==> config.mk <==
export PLATFORM = ihp-sg13g2
export DESIGN_NAME = multicycle_controlunit
export DESIGN_NICKNAME = d
export VERILOG_FILES = /design/src/rtl/multicycle_controlunit_pkg.sv /design/src/rtl/multicycle_controlunit_decode.sv /design/src/rtl/multicycle_controlunit.sv
export SDC_FILE = /design/constraint.sdc
export NUM_CORES = 1
export LEC_CHECK = 0
export BUFFER_PORTS_ARGS = -buffer_cell sg13g2_buf_2
export CORE_MARGIN = 20
export CORE_UTILIZATION = 54
export DETAILED_ROUTE_END_ITERATION = 12
export PLACE_DENSITY = 0.8
export SLEW_MARGIN = 0
export SYNTH_ARGS = -nofsm -noshare
export SYNTH_HDL_FRONTEND = slang
export SYNTH_SLANG_ARGS = --single-unit
==> constraint.sdc <==
create_clock -name clk -period 1.54 [get_ports clk]
set_input_delay 0.308 -clock clk [delete_from_list [all_inputs] [get_ports clk]]
set_output_delay 0.308 -clock clk [all_outputs]
set_load 0.05 [all_outputs]
==> src/rtl/multicycle_controlunit_pkg.sv <==
// ----------------------------------------------------------------------------
// cu_pkg: shared types and encodings for the multicycle control unit. Rev 1.0
// ----------------------------------------------------------------------------
`default_nettype none

package cu_pkg;

  typedef enum logic [2:0] {
    ST_FETCH  = 3'd0,
    ST_DECODE = 3'd1,
    ST_EXEC   = 3'd2,
    ST_MEM    = 3'd3,
    ST_WB     = 3'd4
  } state_e;

  typedef enum logic [2:0] {
    CL_RTYPE   = 3'd0,
    CL_LI      = 3'd1,
    CL_ADDI    = 3'd2,
    CL_LW      = 3'd3,
    CL_SW      = 3'd4,
    CL_BEQ     = 3'd5,
    CL_ILLEGAL = 3'd6
  } iclass_e;

  localparam logic [5:0] OP_RTYPE = 6'b000000;
  localparam logic [5:0] OP_LI    = 6'b111111;
  localparam logic [5:0] OP_ADDI  = 6'b001000;
  localparam logic [5:0] OP_LW    = 6'b100011;
  localparam logic [5:0] OP_SW    = 6'b101011;
  localparam logic [5:0] OP_BEQ   = 6'b000100;

  localparam logic [5:0] FN_ADD = 6'b100000;
  localparam logic [5:0] FN_SUB = 6'b100010;
  localparam logic [5:0] FN_AND = 6'b100100;
  localparam logic [5:0] FN_OR  = 6'b100101;
  localparam logic [5:0] FN_SLL = 6'b000000;
  localparam logic [5:0] FN_SRL = 6'b000010;

  localparam logic [2:0] ALU_ADD = 3'd0;
  localparam logic [2:0] ALU_SUB = 3'd1;
  localparam logic [2:0] ALU_AND = 3'd2;
  localparam logic [2:0] ALU_OR  = 3'd3;
  localparam logic [2:0] ALU_SLL = 3'd4;
  localparam logic [2:0] ALU_SRL = 3'd5;

  function automatic logic uses_imm(input iclass_e c);
    return (c == CL_ADDI) || (c == CL_LW) || (c == CL_SW);
  endfunction

  // Writeback from the immediate/memory path rather than the ALU result.
  function automatic logic writes_from_imm(input iclass_e c);
    return (c == CL_LI) || (c == CL_LW);
  endfunction

endpackage

`default_nettype wire

==> src/rtl/multicycle_controlunit_decode.sv <==
// ----------------------------------------------------------------------------
// cu_decode: maps (opcode, functcode) to instruction class and ALU select. Rev 1.0
// ----------------------------------------------------------------------------
`default_nettype none

module cu_decode
  import cu_pkg::*;
#(
  parameter int unsigned OPW     = 6,
  parameter int unsigned FNW     = 6,
  parameter int unsigned ALUSELW = 3
) (
  input  logic [OPW-1:0]     opcode_i,
  input  logic [FNW-1:0]     functcode_i,
  output iclass_e            class_o,
  output logic [ALUSELW-1:0] alusel_o
);

  always_comb begin
    class_o  = CL_ILLEGAL;
    alusel_o = '0;
    case (opcode_i)
      OPW'(OP_RTYPE): begin
        class_o = CL_RTYPE;
        case (functcode_i)
          FNW'(FN_ADD): alusel_o = ALUSELW'(ALU_ADD);
          FNW'(FN_SUB): alusel_o = ALUSELW'(ALU_SUB);
          FNW'(FN_AND): alusel_o = ALUSELW'(ALU_AND);
          FNW'(FN_OR):  alusel_o = ALUSELW'(ALU_OR);
          FNW'(FN_SLL): alusel_o = ALUSELW'(ALU_SLL);
          FNW'(FN_SRL): alusel_o = ALUSELW'(ALU_SRL);
          default:      class_o  = CL_ILLEGAL;
        endcase
      end
      OPW'(OP_LI): begin
        class_o  = CL_LI;
        alusel_o = ALUSELW'(ALU_ADD);
      end
      OPW'(OP_ADDI): begin
        class_o  = CL_ADDI;
        alusel_o = ALUSELW'(ALU_ADD);
      end
      OPW'(OP_LW): begin
        class_o  = CL_LW;
        alusel_o = ALUSELW'(ALU_ADD);
      end
      OPW'(OP_SW): begin
        class_o  = CL_SW;
        alusel_o = ALUSELW'(ALU_ADD);
      end
      OPW'(OP_BEQ): begin
        class_o  = CL_BEQ;
        alusel_o = ALUSELW'(ALU_SUB);
      end
      default: begin
        class_o  = CL_ILLEGAL;
        alusel_o = '0;
      end
    endcase
  end

endmodule

`default_nettype wire

==> src/rtl/multicycle_controlunit.sv <==
// ----------------------------------------------------------------------------
// multicycle_controlunit: FETCH/DECODE/EXEC/MEM/WB sequencer with retire count. Rev 1.0
// ----------------------------------------------------------------------------
`default_nettype none

module multicycle_controlunit
  import cu_pkg::*;
#(
  parameter int unsigned OPW     = 6,
  parameter int unsigned FNW     = 6,
  parameter int unsigned ALUSELW = 3,
  parameter int unsigned CNTW    = 16
) (
  input  logic               clk,
  input  logic               reset,
  input  logic [OPW-1:0]     opcode,
  input  logic [FNW-1:0]     functcode,
  input  logic               mem_ready,
  input  logic               zero,
  output logic [ALUSELW-1:0] alusel,
  output logic               writesel,
  output logic               writereg,
  output logic               alusrc_imm,
  output logic               memread,
  output logic               memwrite,
  output logic               irwrite,
  output logic               pcwrite,
  output logic               instr_done,
  output logic               illegal,
  output logic [CNTW-1:0]    retired
);

  state_e             state_q;
  state_e             state_d;
  iclass_e            class_q;
  logic [ALUSELW-1:0] alusel_q;
  logic [CNTW-1:0]    retired_q;

  iclass_e            dec_class;
  logic [ALUSELW-1:0] dec_alusel;

  logic [ALUSELW-1:0] w_alusel;
  logic               w_writesel;
  logic               w_writereg;
  logic               w_alusrc_imm;
  logic               w_memread;
  logic               w_memwrite;
  logic               w_irwrite;
  logic               w_pcwrite;
  logic               w_instr_done;
  logic               w_illegal;

  cu_decode #(
    .OPW     (OPW),
    .FNW     (FNW),
    .ALUSELW (ALUSELW)
  ) u_decode (
    .opcode_i    (opcode),
    .functcode_i (functcode),
    .class_o     (dec_class),
    .alusel_o    (dec_alusel)
  );

  always_comb begin
    state_d      = state_q;
    w_alusel     = '0;
    w_writesel   = 1'b0;
    w_writereg   = 1'b0;
    w_alusrc_imm = 1'b0;
    w_memread    = 1'b0;
    w_memwrite   = 1'b0;
    w_irwrite    = 1'b0;
    w_pcwrite    = 1'b0;
    w_instr_done = 1'b0;
    w_illegal    = 1'b0;
    unique case (state_q)
      ST_FETCH: begin
        w_memread = 1'b1;
        w_irwrite = mem_ready;
        w_pcwrite = mem_ready;
        state_d   = mem_ready ? ST_DECODE : ST_FETCH;
      end
      ST_DECODE: begin
        w_illegal = (dec_class == CL_ILLEGAL);
        state_d   = w_illegal ? ST_FETCH : ST_EXEC;
      end
      ST_EXEC: begin
        w_alusel     = alusel_q;
        w_alusrc_imm = uses_imm(class_q);
        if (class_q == CL_BEQ) begin
          w_pcwrite    = zero;
          w_instr_done = 1'b1;
          state_d      = ST_FETCH;
        end else if ((class_q == CL_LW) || (class_q == CL_SW)) begin
          state_d = ST_MEM;
        end else begin
          state_d = ST_WB;
        end
      end
      ST_MEM: begin
        w_alusel     = alusel_q;
        w_alusrc_imm = uses_imm(class_q);
        w_memread    = (class_q == CL_LW);
        w_memwrite   = (class_q == CL_SW);
        if (mem_ready) begin
          w_instr_done = (class_q == CL_SW);
          state_d      = (class_q == CL_SW) ? ST_FETCH : ST_WB;
        end
      end
      ST_WB: begin
        w_alusel     = alusel_q;
        w_alusrc_imm = uses_imm(class_q);
        w_writesel   = writes_from_imm(class_q);
        w_writereg   = 1'b1;
        w_instr_done = 1'b1;
        state_d      = ST_FETCH;
      end
      default: state_d = ST_FETCH;
    endcase
  end

  always_ff @(posedge clk) begin
    if (reset) begin
      state_q   <= ST_FETCH;
      class_q   <= CL_RTYPE;
      alusel_q  <= '0;
      retired_q <= '0;
    end else begin
      state_q <= state_d;
      if (state_q == ST_DECODE) begin
        class_q  <= dec_class;
        alusel_q <= dec_alusel;
      end
      if (w_instr_done) begin
        retired_q <= retired_q + CNTW'(1);
      end
    end
  end

  // Reset forces every output low combinationally, even before the first edge.
  assign alusel     = reset ? '0   : w_alusel;
  assign writesel   = reset ? 1'b0 : w_writesel;
  assign writereg   = reset ? 1'b0 : w_writereg;
  assign alusrc_imm = reset ? 1'b0 : w_alusrc_imm;
  assign memread    = reset ? 1'b0 : w_memread;
  assign memwrite   = reset ? 1'b0 : w_memwrite;
  assign irwrite    = reset ? 1'b0 : w_irwrite;
  assign pcwrite    = reset ? 1'b0 : w_pcwrite;
  assign instr_done = reset ? 1'b0 : w_instr_done;
  assign illegal    = reset ? 1'b0 : w_illegal;
  assign retired    = reset ? '0   : retired_q;

endmodule

`default_nettype wire

== Yosys cells after proc, flatten, opt, wreduce, memory -nomap -nowiden ==
Index checks and enable logic that the tools add are counted.

* Logic and storage cells: 70
* Flip-flop bits (word level): 25
* Output and inout port bits: 28

* Add/subtract/negate cells: 1
* Reduce and logical (&&, ||, !) cells: 9
* Equal/unequal tests: 21
* Mux-type cells: 35

{| class="wikitable"
|+ Operators with widths
! cell !! number
|-
| $eq A6 B6 Y1 const B || 7
|-
| $mux W3 || 7
|-
| $mux W1 || 19
|-
| $pmux W3 S6 || 1
|-
| $add A16 B1 Y16 const B || 1
|-
| $mux W16 || 1
|-
| $pmux W3 S5 || 1
|-
| $eq A3 B2 Y1 const B || 4
|-
| $eq A3 B3 Y1 const B || 4
|-
| $logic_not A6 Y1 || 2
|-
| $pmux W3 S4 || 1
|-
| $eq A3 B1 Y1 const B || 2
|-
| $eq A6 B2 Y1 const B || 1
|-
| $eq A6 B3 Y1 const B || 1
|-
| $eq A6 B4 Y1 const B || 1
|-
| $pmux W3 S2 || 1
|-
| $reduce_or A6 Y1 || 1
|-
| $logic_or A1 B1 Y1 || 4
|-
| $pmux W1 S2 || 2
|-
| $logic_not A3 Y1 || 1
|-
| $pmux W1 S3 || 1
|-
| $reduce_or A3 Y1 || 1
|-
| $mux W2 || 1
|-
| $ne A2 B2 Y1 const B || 1
|}

== Longest topological paths before layout ==
Gate-level depths: netlist of the first run.

* Word-level depth: 7
* Gate-level depth with buffers: 6
* Mapped depth without buffers: 5

== Cells and area by module ==
Synthesis of the first run repeated with hierarchy kept, for this count alone.

* Cell total of the unflattened synthesis: 214
* Area, all modules: 3066.3 µm²

{| class="wikitable"
|+ Modules (own cells, without submodules)
! module !! cells an instance !! instances !! sequential area each (µm²) !! area each (µm²)
|-
| multicycle_controlunit || 180 || 1 || 1224.7 || 2725.2
|-
| cu_decode || 34 || 1 || 0.0 || 341.1
|}

== Worst setup path after synthesis of the first run ==
No wires, ideal clock.

* Kind: input-to-output
* Start: in reset
* End: out writesel
* Buffers on the path: 2
* Data arrival time: 1.260 ns
* Setup slack: -0.028 ns
* Stages on the path: 3
* Path through: buf_1 buf_1 nor4_1

* Word-level cells in the longest chain between the ends: 1

{| class="wikitable"
|+ Ends and longest elaborated chain
! what !! line !! source
|-
| start: declaration || multicycle_controlunit.sv:15 || <nowiki>input logic reset,</nowiki>
|-
| $mux W1 || multicycle_controlunit.sv:142 || <nowiki>assign writesel = reset ? 1'b0 : w_writesel;</nowiki>
|-
| end: declaration || multicycle_controlunit.sv:21 || <nowiki>output logic writesel,</nowiki>
|}

No other way between the ends.

== Worst setup path after layout of the first run ==
* Start: reg state_q[1]
* End: out alusel[0]

* Word-level cells in the longest chain between the ends: 4
* Elaborated cells between the ends (all ways): 6
* Those cells by class: eq/ne: 3; mux: 2; reduce/logical: 1

{| class="wikitable"
|+ Ends and longest elaborated chain
! what !! line !! source
|-
| start: declaration || multicycle_controlunit.sv:33 || <nowiki>state_e state_q;</nowiki>
|-
| start signal: assignment || multicycle_controlunit.sv:129 || <nowiki>state_q <= state_d;</nowiki>
|-
| $eq A3 B2 Y1 or $eq A3 B3 Y1 (tied branches) || multicycle_controlunit.sv:76 || <nowiki>unique case (state_q)</nowiki>
|-
| $reduce_or A3 Y1 (no line) * || -- ||
|-
| $mux W3 * || multicycle_controlunit.sv:76 ||
|-
| $mux W3 * || multicycle_controlunit.sv:141 || <nowiki>assign alusel = reset ? '0 : w_alusel;</nowiki>
|-
| end: declaration || multicycle_controlunit.sv:20 || <nowiki>output logic [ALUSELW-1:0] alusel,</nowiki>
|}

Every way passes the cells marked *; elsewhere a longest branch is shown, timed or not.

==> results of run 1 <==
==> per-layer routing <==
metal,global-route usage (%),wire length (µm),vias to the layer above
Metal1,-,-,844
Metal2,14.8,2850,631
Metal3,9.69,2460,7
Metal4,0,33,0
Metal5,0,0,-
==> synthesized netlist by cell type (all sizes together) (3+ instances only) <==
library cell / number / area, µm²
a21oi: 9 / 81.6
a221oi: 4 / 58.1
a22oi: 3 / 32.5
and2: 11 / 99.8
and3: 6 / 76.2
buf: 9 / 67.1
dfrbpq: 25 / 1220
inv: 7 / 38.1
mux2: 13 / 236
nand2: 15 / 109
nand3: 11 / 99.8
nand4: 5 / 54.4
nor2: 29 / 210
nor2b: 23 / 220
nor3: 6 / 54.4
o21ai: 8 / 72.6
or2: 4 / 36.3
xnor2: 3 / 43.5
==> cells by family (layout without fill, tap and decap cells) <==
family / count (synthesis) / in the layout / synth area share [%]
simple gates: 117 / 117 / 35.6
compound gates: 26 / 26 / 9.22
flops: 25 / 25 / 41.8
buf+inv: 16 / 73 / 3.59
mux: 13 / 13 / 8.05
xor+xnor: 3 / 3 / 1.49
other cells: 1 / 25 / 0.248
==> worst reg2reg max path: stages (launching register included) <==
cell and delay [ps]:
sg13g2_dfrbpq_1 260, sg13g2_nor2b_2 160, sg13g2_a21oi_1 100, sg13g2_o21ai_1 320
sg13g2_nand4_1 210, sg13g2_mux2_1 170
==> through the flow <==
step                hold WS (ps)  std cells  TNS [ps]
floorplan                    272        225         0
global placement             295        273         0
detailed placement           298        273         0
CTS                          310        282         0
global route                 321        282     -3.59
finish                       306        282         0
==> sequential cells by signal (all words and copies together), names as in the netlist <==
register / count
retired_q: 16
alusel_q: 3
class_q: 3
state_q: 3
==> repair_timing <==
item                                    in CTS  in global routing
resized for setup                            0                  3
setup buffers                                1                  0
hold buffers                                 0                  0
endpoints found under the setup margin       4                  5
hold endpoints to repair                     0                  0
pin swaps                                    1                  0
==> how the worst min path moves through the flow <==
stage | from | to | slack [ps] | depth (start not counted)
CTS | alusel_q[0] | alusel_q[0] | 310 | 2
finish | alusel_q[0] | alusel_q[0] | 310 | 2
detailed placement | alusel_q[0] | alusel_q[0] | 300 | 2
floorplan | alusel_q[0] | alusel_q[0] | 270 | 2
global route | alusel_q[0] | alusel_q[0] | 320 | 2
global placement | alusel_q[0] | alusel_q[0] | 300 | 2
==> area by class of cell <==
type,instances,share of cell area [%]
Tie cell,25,4.97
Timing Repair Buffer,58,13.7
Clock inverter,3,0.448
Sequential cell,25,33.6
Clock buffer,5,1.99
Multi-Input combinational cell,159,44.3
Inverter,7,1.04
==> power by group <==
| part | internal (mW) | switching (mW) | total [mW] |
|---|---|---|---|
| sequential | 0.884 | 0.00602 | 0.890 |
| clock | 0.126 | 0.136 | 0.262 |
| combinational | 0.0381 | 0.0650 | 0.103 |
==> reports/summary.txt, run 1 <==
=======================================================================================
Sequential share of the synthesized area                                          41.8%
Die footprint                                                                0.0129 mm²
Overall routed net length                                                       5340 µm
Wire length of the first global-routing pass                                    8780 µm
Placed inst area                                                            0.00354 mm²
Main flop type after synthesis                                             sg13g2_dfrbpq_1
Tap cell instance count                                                               0
Type of the worst setup path                                               flip-flop to output port
Core area                                                                   0.00500 mm²
Count of filler cells inserted in the layout                                        240
Number of buffer and inverter instances along the worst setup path                    2
First-pass iteration count of the detailed router                                     4
Warning count from the yosys run                                                      1
Residual antenna-violating net count after detailed routing                           0
Critical Path End Type                                                      output port
Number of cell rows                                                                  18
Type of element launching the critical path                                   flip-flop
Clock latency at the later pin of the worst-skew pair                            190 ps
Layout overhead on the synthesized area                                           24.5%
Remaining global-route overflow                                                       0
Remaining routing DRC violations                                                      0
Cts bufs inserted                                                                     5
Area of combinational cells with multiple inputs                            0.00161 mm²
Setup slack after placement                                                      165 ps
Final hold violation count                                                            0
Core Util, Final                                                                  73.0%
Commonest cells after routing, fill and taps aside                         44 x sg13g2_buf_2, 27 x sg13g2_nor2_1, 25 x sg13g2_dfrbpq_1, 25 x sg13g2_tiehi, 20 x sg13g2_nor2b_1
Share of cells above drive strength 1                                             19.9%
CP required                                                                     1230 ps
Number of violations reported at the end of detailed-routing iteration 0             62
Mean instance size in the synthesized netlist                                  14.6 µm²
Most frequent standard cell in the layout excluding fill and tap cells     sg13g2_buf_2
Number of top-level pins                                                             44
Maximum number of pins on one net before global-route repair                          9
Seq. cell area                                                              0.00122 mm²
Number of I/O port buffers                                                           43
Routed vias                                                                       1,482
Die Height                                                                       114 µm
Max Fclk                                                                        689 MHz
Number of logic stages on the critical path including buffering                       6
Headroom to the max-slew limit                                                    85.7%
Setup clock skew after layout                                                   3.38 ps
Pins over their fanout limit                                                          0
Final max-slew violation count                                                        0
Clock-pin slew on the worst setup and hold paths                                  50 ps
Gr usage total                                                                    5.98%
Maxcap violations                                                                     0
Die X-Extent                                                                     114 µm
Slew of the pin with the lowest slew margin                                      358 ps
Via-per-instance ratio                                                             5.26
Beginning of the critical path                                               state_q[1]
CP Capture Point                                                              alusel[0]
Critical path's most frequent cell                                         sg13g2_buf_2
Leakage power                                                                    102 nW
Post-DP HPWL                                                                    4350 µm
Total setup violations reported at the end of the flow                                0
Depth of the worst register-to-register path                                          5
Slowest Stage Delay on Critical Path                                             240 ps
Overall power                                                                   1.26 mW
H-tree lvl count                                                                      2
Cell count after synthesis                                                          201
Library cell contributing the largest single delay on the critical path    sg13g2_dfrbpq_1
Highest net fanout along the worst path                                               5
Count of unique library cells instantiated by Yosys                                  27
Final Critical Period                                                           1450 ps
Fraction of the cycle the final worst path needs                                  94.3%
Slack of the critical path                                                      88.4 ps
Maximum vdd drop                                                                5110 µV
Arrival time at the worst endpoint                                              1140 ps
Largest buffer count on any clock path                                                2
CTS tree                                                                          built
Class of the worst hold path                                               flip-flop to flip-flop
Beginning of the worst register-to-register path                             state_q[0]
Total non-filler cell area in the finished layout                           0.00365 mm²
Post-Syn Area                                                               0.00293 mm²
Cell type group with the largest total delay on the critical path          simple AND/OR/NAND/NOR gates
Number of global-route vias before repair                                         1,512
Average detailed-routed wire length per instance                                18.9 µm
GP Congestion                                                                     0.513
Total power per unit cell area                                               344 mW/mm²
Yosys reg bits                                                                       25
Starting Density                                                                  58.6%
Number of antenna violations at the first check in global routing                     0
Number of inserted diodes                                                             0
Number of nets in the final layout                                                  297
Worst-path cell chain                                                      nor2_2 > nand2_1 > o21ai_1 > buf_2 > and2_1 > buf_2
Clock root cell                                                            sg13g2_buf_4
Reg-to-reg endpoint                                                        retired_q[13]
Outcome                                                                    finished, final reports clean
Flop2flop setup slack                                                            200 ps
Number of sinks on the clock net                                                     25
=======================================================================================
(Power assumes the default switching activity.)
==> run 2, diff against run 1 <==
Settings changed: ABC_AREA set to 1.
==> run 2 against run 1 <==
The run now ends with negative setup slack unresolved. Combinational power up 17%. Synthesized area is 2.5% lower. Sequential power is 0.8% higher. Register-to-register slack about the same. Largest power group unchanged. Utilization rose by 5.1 points. Critical path depth is 8 higher. Flip-flop and latch count did not move. Non-clock buffer count is 16 higher. Critical endpoint is now illegal. Sequential share of layout area down 1.7 points. Clock skew grew 0.76 ps. Hold slack worse by 12 ps. Clock power increased by 3%.
==> reports/summary.txt, run 2 <==
=======================================================================================
Commonest cells after routing, fill and taps aside                         39 x sg13g2_nor2_1, 39 x sg13g2_buf_2, 33 x sg13g2_inv_1
Core area                                                                   0.00493 mm²
Layout overhead on the synthesized area                                           34.9%
Setup slack after placement                                                     -120 ps
Slack of the critical path                                                      -106 ps
Number of cells on the worst hold path                                                2
Dominant cells by area after synthesis                                     sg13g2_dfrbpq_1 43%, sg13g2_nor2_1 11%, sg13g2_nor3_1 6.0%, sg13g2_inv_1 5.9%, sg13g2_nand2_1 5.8%
Post-Syn Area                                                               0.00286 mm²
Post-DP HPWL                                                                    4580 µm
Pins over their fanout limit                                                          0
Min-Delay Endpoint                                                           state_q[2]
Class of the worst hold path                                               input pin to flip-flop
Total power per unit cell area                                               334 mW/mm²
Critical Path End Type                                                      output port
Type of the worst setup path                                               input pin to output port
Leakage power                                                                   86.3 nW
Number of top-level pins                                                             44
Clock root cell                                                            sg13g2_buf_4
Post-synth top area cell                                                   sg13g2_dfrbpq_1
Non-filler cells, final                                                             321
Most common library cells after synthesis                                  42 x sg13g2_nor2_1, 31 x sg13g2_inv_1, 25 x sg13g2_dfrbpq_1
Arrival time at the worst endpoint                                              1340 ps
Overall power                                                                   1.29 mW
Outcome                                                                    finished, violations left
Number of antenna violations at the first check in global routing                     0
Gr usage total                                                                    6.97%
Average detailed-routed wire length per instance                                19.7 µm
Residual antenna-violating net count after detailed routing                           0
Warning count from the yosys run                                                      1
Main flop type after synthesis                                             sg13g2_dfrbpq_1
Via-per-instance ratio                                                             5.32
GP Congestion                                                                     0.514
Final worst hold slack                                                           294 ps
Clock latency at the later pin of the worst-skew pair                            190 ps
Tap cell instance count                                                               0
Depth of the worst register-to-register path                                          9
Final max-slew violation count                                                        0
Switching share of total power                                                    17.0%
Count of unique library cells instantiated by Yosys                                  27
Multiplexer area fraction after synthesis                                            0%
Clock share of power                                                              21.0%
Number of sinks on the clock net                                                     25
Number of cell rows                                                                  18
Total setup violations reported at the end of the flow                                1
Final Critical Period                                                           1650 ps
Placed cells                                                                        299
Overall routed net length                                                       6310 µm
Global Route Metal2 Usage                                                         19.4%
Simple-gate area share of the yosys netlist                                       37.2%
Number of I/O port buffers                                                           43
Headroom to the max-slew limit                                                    89.9%
Mean instance size in the synthesized netlist                                  13.0 µm²
Violations in the final reports                                            negative setup slack
Area share of xor/xnor cells in the synthesized design                            1.52%
Clock-pin slew on the worst setup and hold paths                                  50 ps
Number of nets in the final layout                                                  336
Dominant combinational cell family by area after synthesis                 simple AND/OR/NAND/NOR gates
Most congested layer reported by global routing                                  Metal2
Routed vias                                                                       1,709
Core Util, Final                                                                  78.1%
Relative contribution of combinational cells to total power                        9.3%
Yosys reg bits                                                                       25
Compound-gate portion of the synthesized area                                     9.72%
Power dissipated by switching net loads                                          219 µW
Count of filler cells inserted in the layout                                        239
Register name with the most flops                                             retired_q
Internal power                                                                  1.07 mW
Max Fclk                                                                        608 MHz
Cell count after synthesis                                                          220
Die X-Extent                                                                     113 µm
Relative contribution of sequential cells to total power                          69.7%
Maximum vdd drop                                                                4240 µV
Starting Density                                                                  57.9%
Largest buffer count on any clock path                                                2
Sequential share of the synthesized area                                          42.9%
Max FFs per register                                                                 16
CP required                                                                     1230 ps
Number of violations reported at the end of detailed-routing iteration 0             80
Setup repair after global routing missed its margin                                 yes
# hold bufs at CTS                                                                    0
Metal4 layer usage reported by global route                                          0%
Reg-to-reg endpoint                                                        retired_q[14]
Maxcap violations                                                                     0
Final hold violation count                                                            0
CTS tree                                                                          built
First-pass iteration count of the detailed router                                     4
Die footprint                                                                0.0127 mm²
Remaining global-route overflow                                                       0
Number of inserted diodes                                                             0
Die Height                                                                       113 µm
Most repeated cell in the gate-level netlist after synthesis               sg13g2_nor2_1
Number of global-route vias before repair                                         1,658
H-tree lvl count                                                                      2
Setup clock skew after layout                                                   4.14 ps
Type of element launching the critical path                                   input pin
Wire length of the first global-routing pass                                    9770 µm
Remaining routing DRC violations                                                      0
Beginning of the worst register-to-register path                           retired_q[0]
Cts bufs inserted                                                                     5
Worst hold path startpoint                                                        reset
Metal3 track demand over resource in global routing                               9.74%
Flop2flop setup slack                                                            200 ps
Slew of the pin with the lowest slew margin                                      253 ps
Share of cells above drive strength 1                                             23.1%
Fraction of the cycle the final worst path needs                                   107%
Highest net fanout along the worst path                                               2
Fraction of post-synthesis cell area in the top cell type by area                 42.9%
Maximum number of pins on one net before global-route repair                          9
=======================================================================================
[run 2: kinds of logic (layout without fill, tap and decap cells)]
logic type      Yosys count  count (layout)
other cells               1              25
xor+xnor                  3               3
compound gates           29              29
buf+inv                  39             116
flops                    25              25
simple gates            123             123
[run 2: metal layers]
metal | routed length (µm) | share of wire, %
Metal3 | 2400 | 38
Metal2 | 3610 | 57
Metal5 | 0 | 0
Metal4 | 303 | 4.8
[run 2: how the worst max path moves through the flow]
stage | from | endpoint
2_1_floorplan | opcode[4] | illegal
3_3_place_gp | opcode[4] | illegal
3_5_place_dp | opcode[4] | illegal
4_1_cts | opcode[5] | illegal
5_1_grt | opcode[1] | illegal
6_report | opcode[1] | illegal
[run 2: what timing repair did]
item	in CTS	in global routing
gates resized for setup	7	11
setup buffers	13	5
pin swaps	4	8
endpoints found under the setup margin	1	5
[run 2: stage by stage]
stage,area [µm²],TNS (ps)
after floorplan,3040,0
after global placement,3510,-65.0
after detailed placement,3510,-120
after CTS,3770,-116
after global routing,3850,-234
final,3850,-106
[run 2: critical path, stage by stage]
cell and delay, ps:
sg13g2_buf_2 70, sg13g2_nor4_2 40, sg13g2_inv_2 30, sg13g2_buf_1 70
sg13g2_buf_1 80, sg13g2_buf_1 60, sg13g2_buf_1 60, sg13g2_buf_1 80
sg13g2_nor2_2 40, sg13g2_o21ai_1 80, sg13g2_inv_1 70, sg13g2_nor3_2 100
sg13g2_nor2b_2 140, sg13g2_buf_8 100
[run 2: power groups by stage]
stage	Sequential, mW	Combinational [mW]	Clock (mW)
floorplan	0.907	0.0615	0
CTS	0.896	0.108	0.269
global route	0.896	0.130	0.300
finish	0.897	0.120	0.269
global placement	0.908	0.0960	0
detailed placement	0.909	0.0973	0
[run 2: area by class of cell]
cell class	count	area [µm²]	area share (%)
Sequential cell	25	1230	31.8
Multi-Input combinational cell	155	1420	36.9
Inverter	34	200	5.18
Tie cell	25	181	4.71
Clock inverter	3	16.3	0.424
Timing Repair Buffer	74	733	19.0
Clock buffer	5	72.6	1.88
==> run 3, diff against run 2 <==
Settings changed: CORE_ASPECT_RATIO set to 1.1.
==> run 3 against run 2 <==
The run still ends with negative setup slack unresolved. Wire length fell by 7.8%. Utilization fell by 2.7 points. Register-to-register slack got worse by 30 ps. Total power fell by 1.0%. Final cell count fell by 2.5%. First-iteration DRC count rose by 29%. Clock power barely moved. Critical path depth fell by 2. Sequential share of layout area rose by 0.94 points. Critical path type unchanged. Highest routed layer unchanged.
==> reports/summary.txt, run 3 (synthesis gave the netlist of run 2 again) <==
=======================================================================================
Violations in the final reports                                            negative setup slack
Most frequent standard cell in the layout excluding fill and tap cells     sg13g2_nor2_1
Clock root cell                                                            sg13g2_buf_4
Leakage power                                                                   94.3 nW
Final Critical Period                                                           1560 ps
Wire length of the first global-routing pass                                    9350 µm
Number of global-route vias before repair                                         1,601
Highest net fanout along the worst path                                               2
Number of cell rows                                                                  19
Slew of the pin with the lowest slew margin                                      265 ps
Final hold violation count                                                            0
Cts bufs inserted                                                                     5
Gr usage total                                                                    6.43%
Routed wire length on Metal3                                                    2430 µm
Setup repair after global routing missed its margin                                 yes
Clock-pin slew on the worst setup and hold paths                                  50 ps
Maxcap violations                                                                     0
Register name with the most flops                                             retired_q
Tap cell instance count                                                               0
Arrival time at the worst endpoint                                              1250 ps
Total power per unit cell area                                               340 mW/mm²
WL Metal2                                                                       3200 µm
Final max-slew violation count                                                        0
Share of cells above drive strength 1                                             22.7%
Number of inserted diodes                                                             0
Maximum vdd drop                                                                4360 µV
Core Util, Final                                                                  75.4%
Overall power                                                                   1.27 mW
Average detailed-routed wire length per instance                                18.6 µm
CTS tree                                                                          built
Core area                                                                   0.00496 mm²
Type of element launching the critical path                                   input pin
Max Fclk                                                                        641 MHz
Number of sinks on the clock net                                                     25
Overall routed net length                                                       5810 µm
Number of buffer and inverter instances along the worst setup path                    5
Post-DP HPWL                                                                    4550 µm
Class of the worst hold path                                               flip-flop to flip-flop
Remaining routing DRC violations                                                      0
Number of nets in the final layout                                                  328
Die footprint                                                                0.0127 mm²
Layout overhead on the synthesized area                                           31.0%
Maximum number of pins on one net before global-route repair                          9
Setup tns final                                                                -21.1 ps
Via-per-instance ratio                                                             5.23
GP Congestion                                                                     0.540
Number of top-level pins                                                             44
Starting Density                                                                  57.5%
Metal4 WL                                                                        183 µm
Max FFs per register                                                                 16
Die Height                                                                       116 µm
Headroom to the max-slew limit                                                    89.4%
Setup slack after placement                                                     -109 ps
Pins over their fanout limit                                                          0
CP required                                                                     1230 ps
Count of filler cells inserted in the layout                                        237
Remaining global-route overflow                                                       0
H-tree lvl count                                                                      2
Slowest Stage Delay on Critical Path                                             140 ps
Routed vias                                                                       1,636
Worst-path cell chain                                                      buf_16 > nor4_2 > inv_2 > nor2_2 > nand2_2 > nor3_2 > inv_1 > o21ai_1 > inv_1 > nor3_2 > nor2b_2 > buf_8
Critical Path End Type                                                      output port
Clock latency at the later pin of the worst-skew pair                            190 ps
Type of the worst setup path                                               input pin to output port
Die X-Extent                                                                     109 µm
Cell type group with the largest total delay on the critical path          simple AND/OR/NAND/NOR gates
Fraction of the cycle the final worst path needs                                   101%
Largest buffer count on any clock path                                                2
Commonest cells after routing, fill and taps aside                         42 x sg13g2_nor2_1, 40 x sg13g2_buf_2, 33 x sg13g2_inv_1
Outcome                                                                    finished, violations left
Number of I/O port buffers                                                           43
Slack of the critical path                                                     -21.1 ps
Setup clock skew after layout                                                   4.02 ps
Total setup violations reported at the end of the flow                                1
Number of violations reported at the end of detailed-routing iteration 0            103
Library cell contributing the largest single delay on the critical path    sg13g2_nor4_2
Residual antenna-violating net count after detailed routing                           0
First-pass iteration count of the detailed router                                     5
Number of antenna violations at the first check in global routing                     0
=======================================================================================
run 3: changes by cell type in the layout (fill, tap and decap cells not counted), sizes merged:
cell  previous run  this run
buf             79        71
run 3: stage by stage:
step	cell area (µm²)	hold WS [ps]	std cells
after floorplan	3040	272	244
after global placement	3530	294	301
after detailed placement	3530	295	301
after CTS	3710	308	310
after global routing	3740	323	313
final	3740	311	313
run 3: area by class of cell:
type                            instances  area, µm²  area share (%)
Timing Repair Buffer                   66        630            16.8
Clock buffer                            5       72.6            1.94
Clock inverter                          3       16.3           0.436
Sequential cell                        25       1230            32.8
Multi-Input combinational cell        155       1420            37.8
Tie cell                               25        181            4.85
Inverter                               34        200            5.33
run 3: worst register-to-register path, stage by stage, from the launching register on:
cell and delay (ps):
sg13g2_dfrbpq_1 230, sg13g2_nand2_1 70, sg13g2_nor2_1 130, sg13g2_nand3_1 120
sg13g2_nor3_1 110, sg13g2_nand3_1 180, sg13g2_nor2_1 150, sg13g2_nand3_1 100
sg13g2_nand2_1 50, sg13g2_nand2_1 50, sg13g2_nand2_1 40, sg13g2_a21oi_1 60
run 3: power breakdown:
group	total, mW	internal, mW	switching [mW]
clock network	0.266	0.126	0.140
logic	0.110	0.0443	0.0657
registers	0.897	0.891	0.00581
total	1.27	1.06	0.212
run 3: what timing repair did:
item / in CTS / in global routing
hold buffers: 0 / 0
endpoints found under the setup margin: 2 / 4
pin swaps: 0 / 1
setup buffers: 1 / 3
hold endpoints to repair: 0 / 0
gates resized for setup: 8 / 3
run 3: worst paths after layout:
| path | slack (ps) | end | depth (start not counted) | start |
|---|---|---|---|---|
| max reg2reg | 170 | retired_q[15] | 11 | retired_q[2] |
| max | -20 | illegal | 12 | opcode[4] |
| min | 310 | retired_q[0] | 1 | retired_q[0] |
| min reg2reg | 310 | retired_q[0] | 1 | retired_q[0] |
run 3: routing by layer:
metal	track usage (%)	share of wire, %
Metal2	16.8	55
Metal3	9.83	42
Metal4	0	3.1
Metal5	0	0
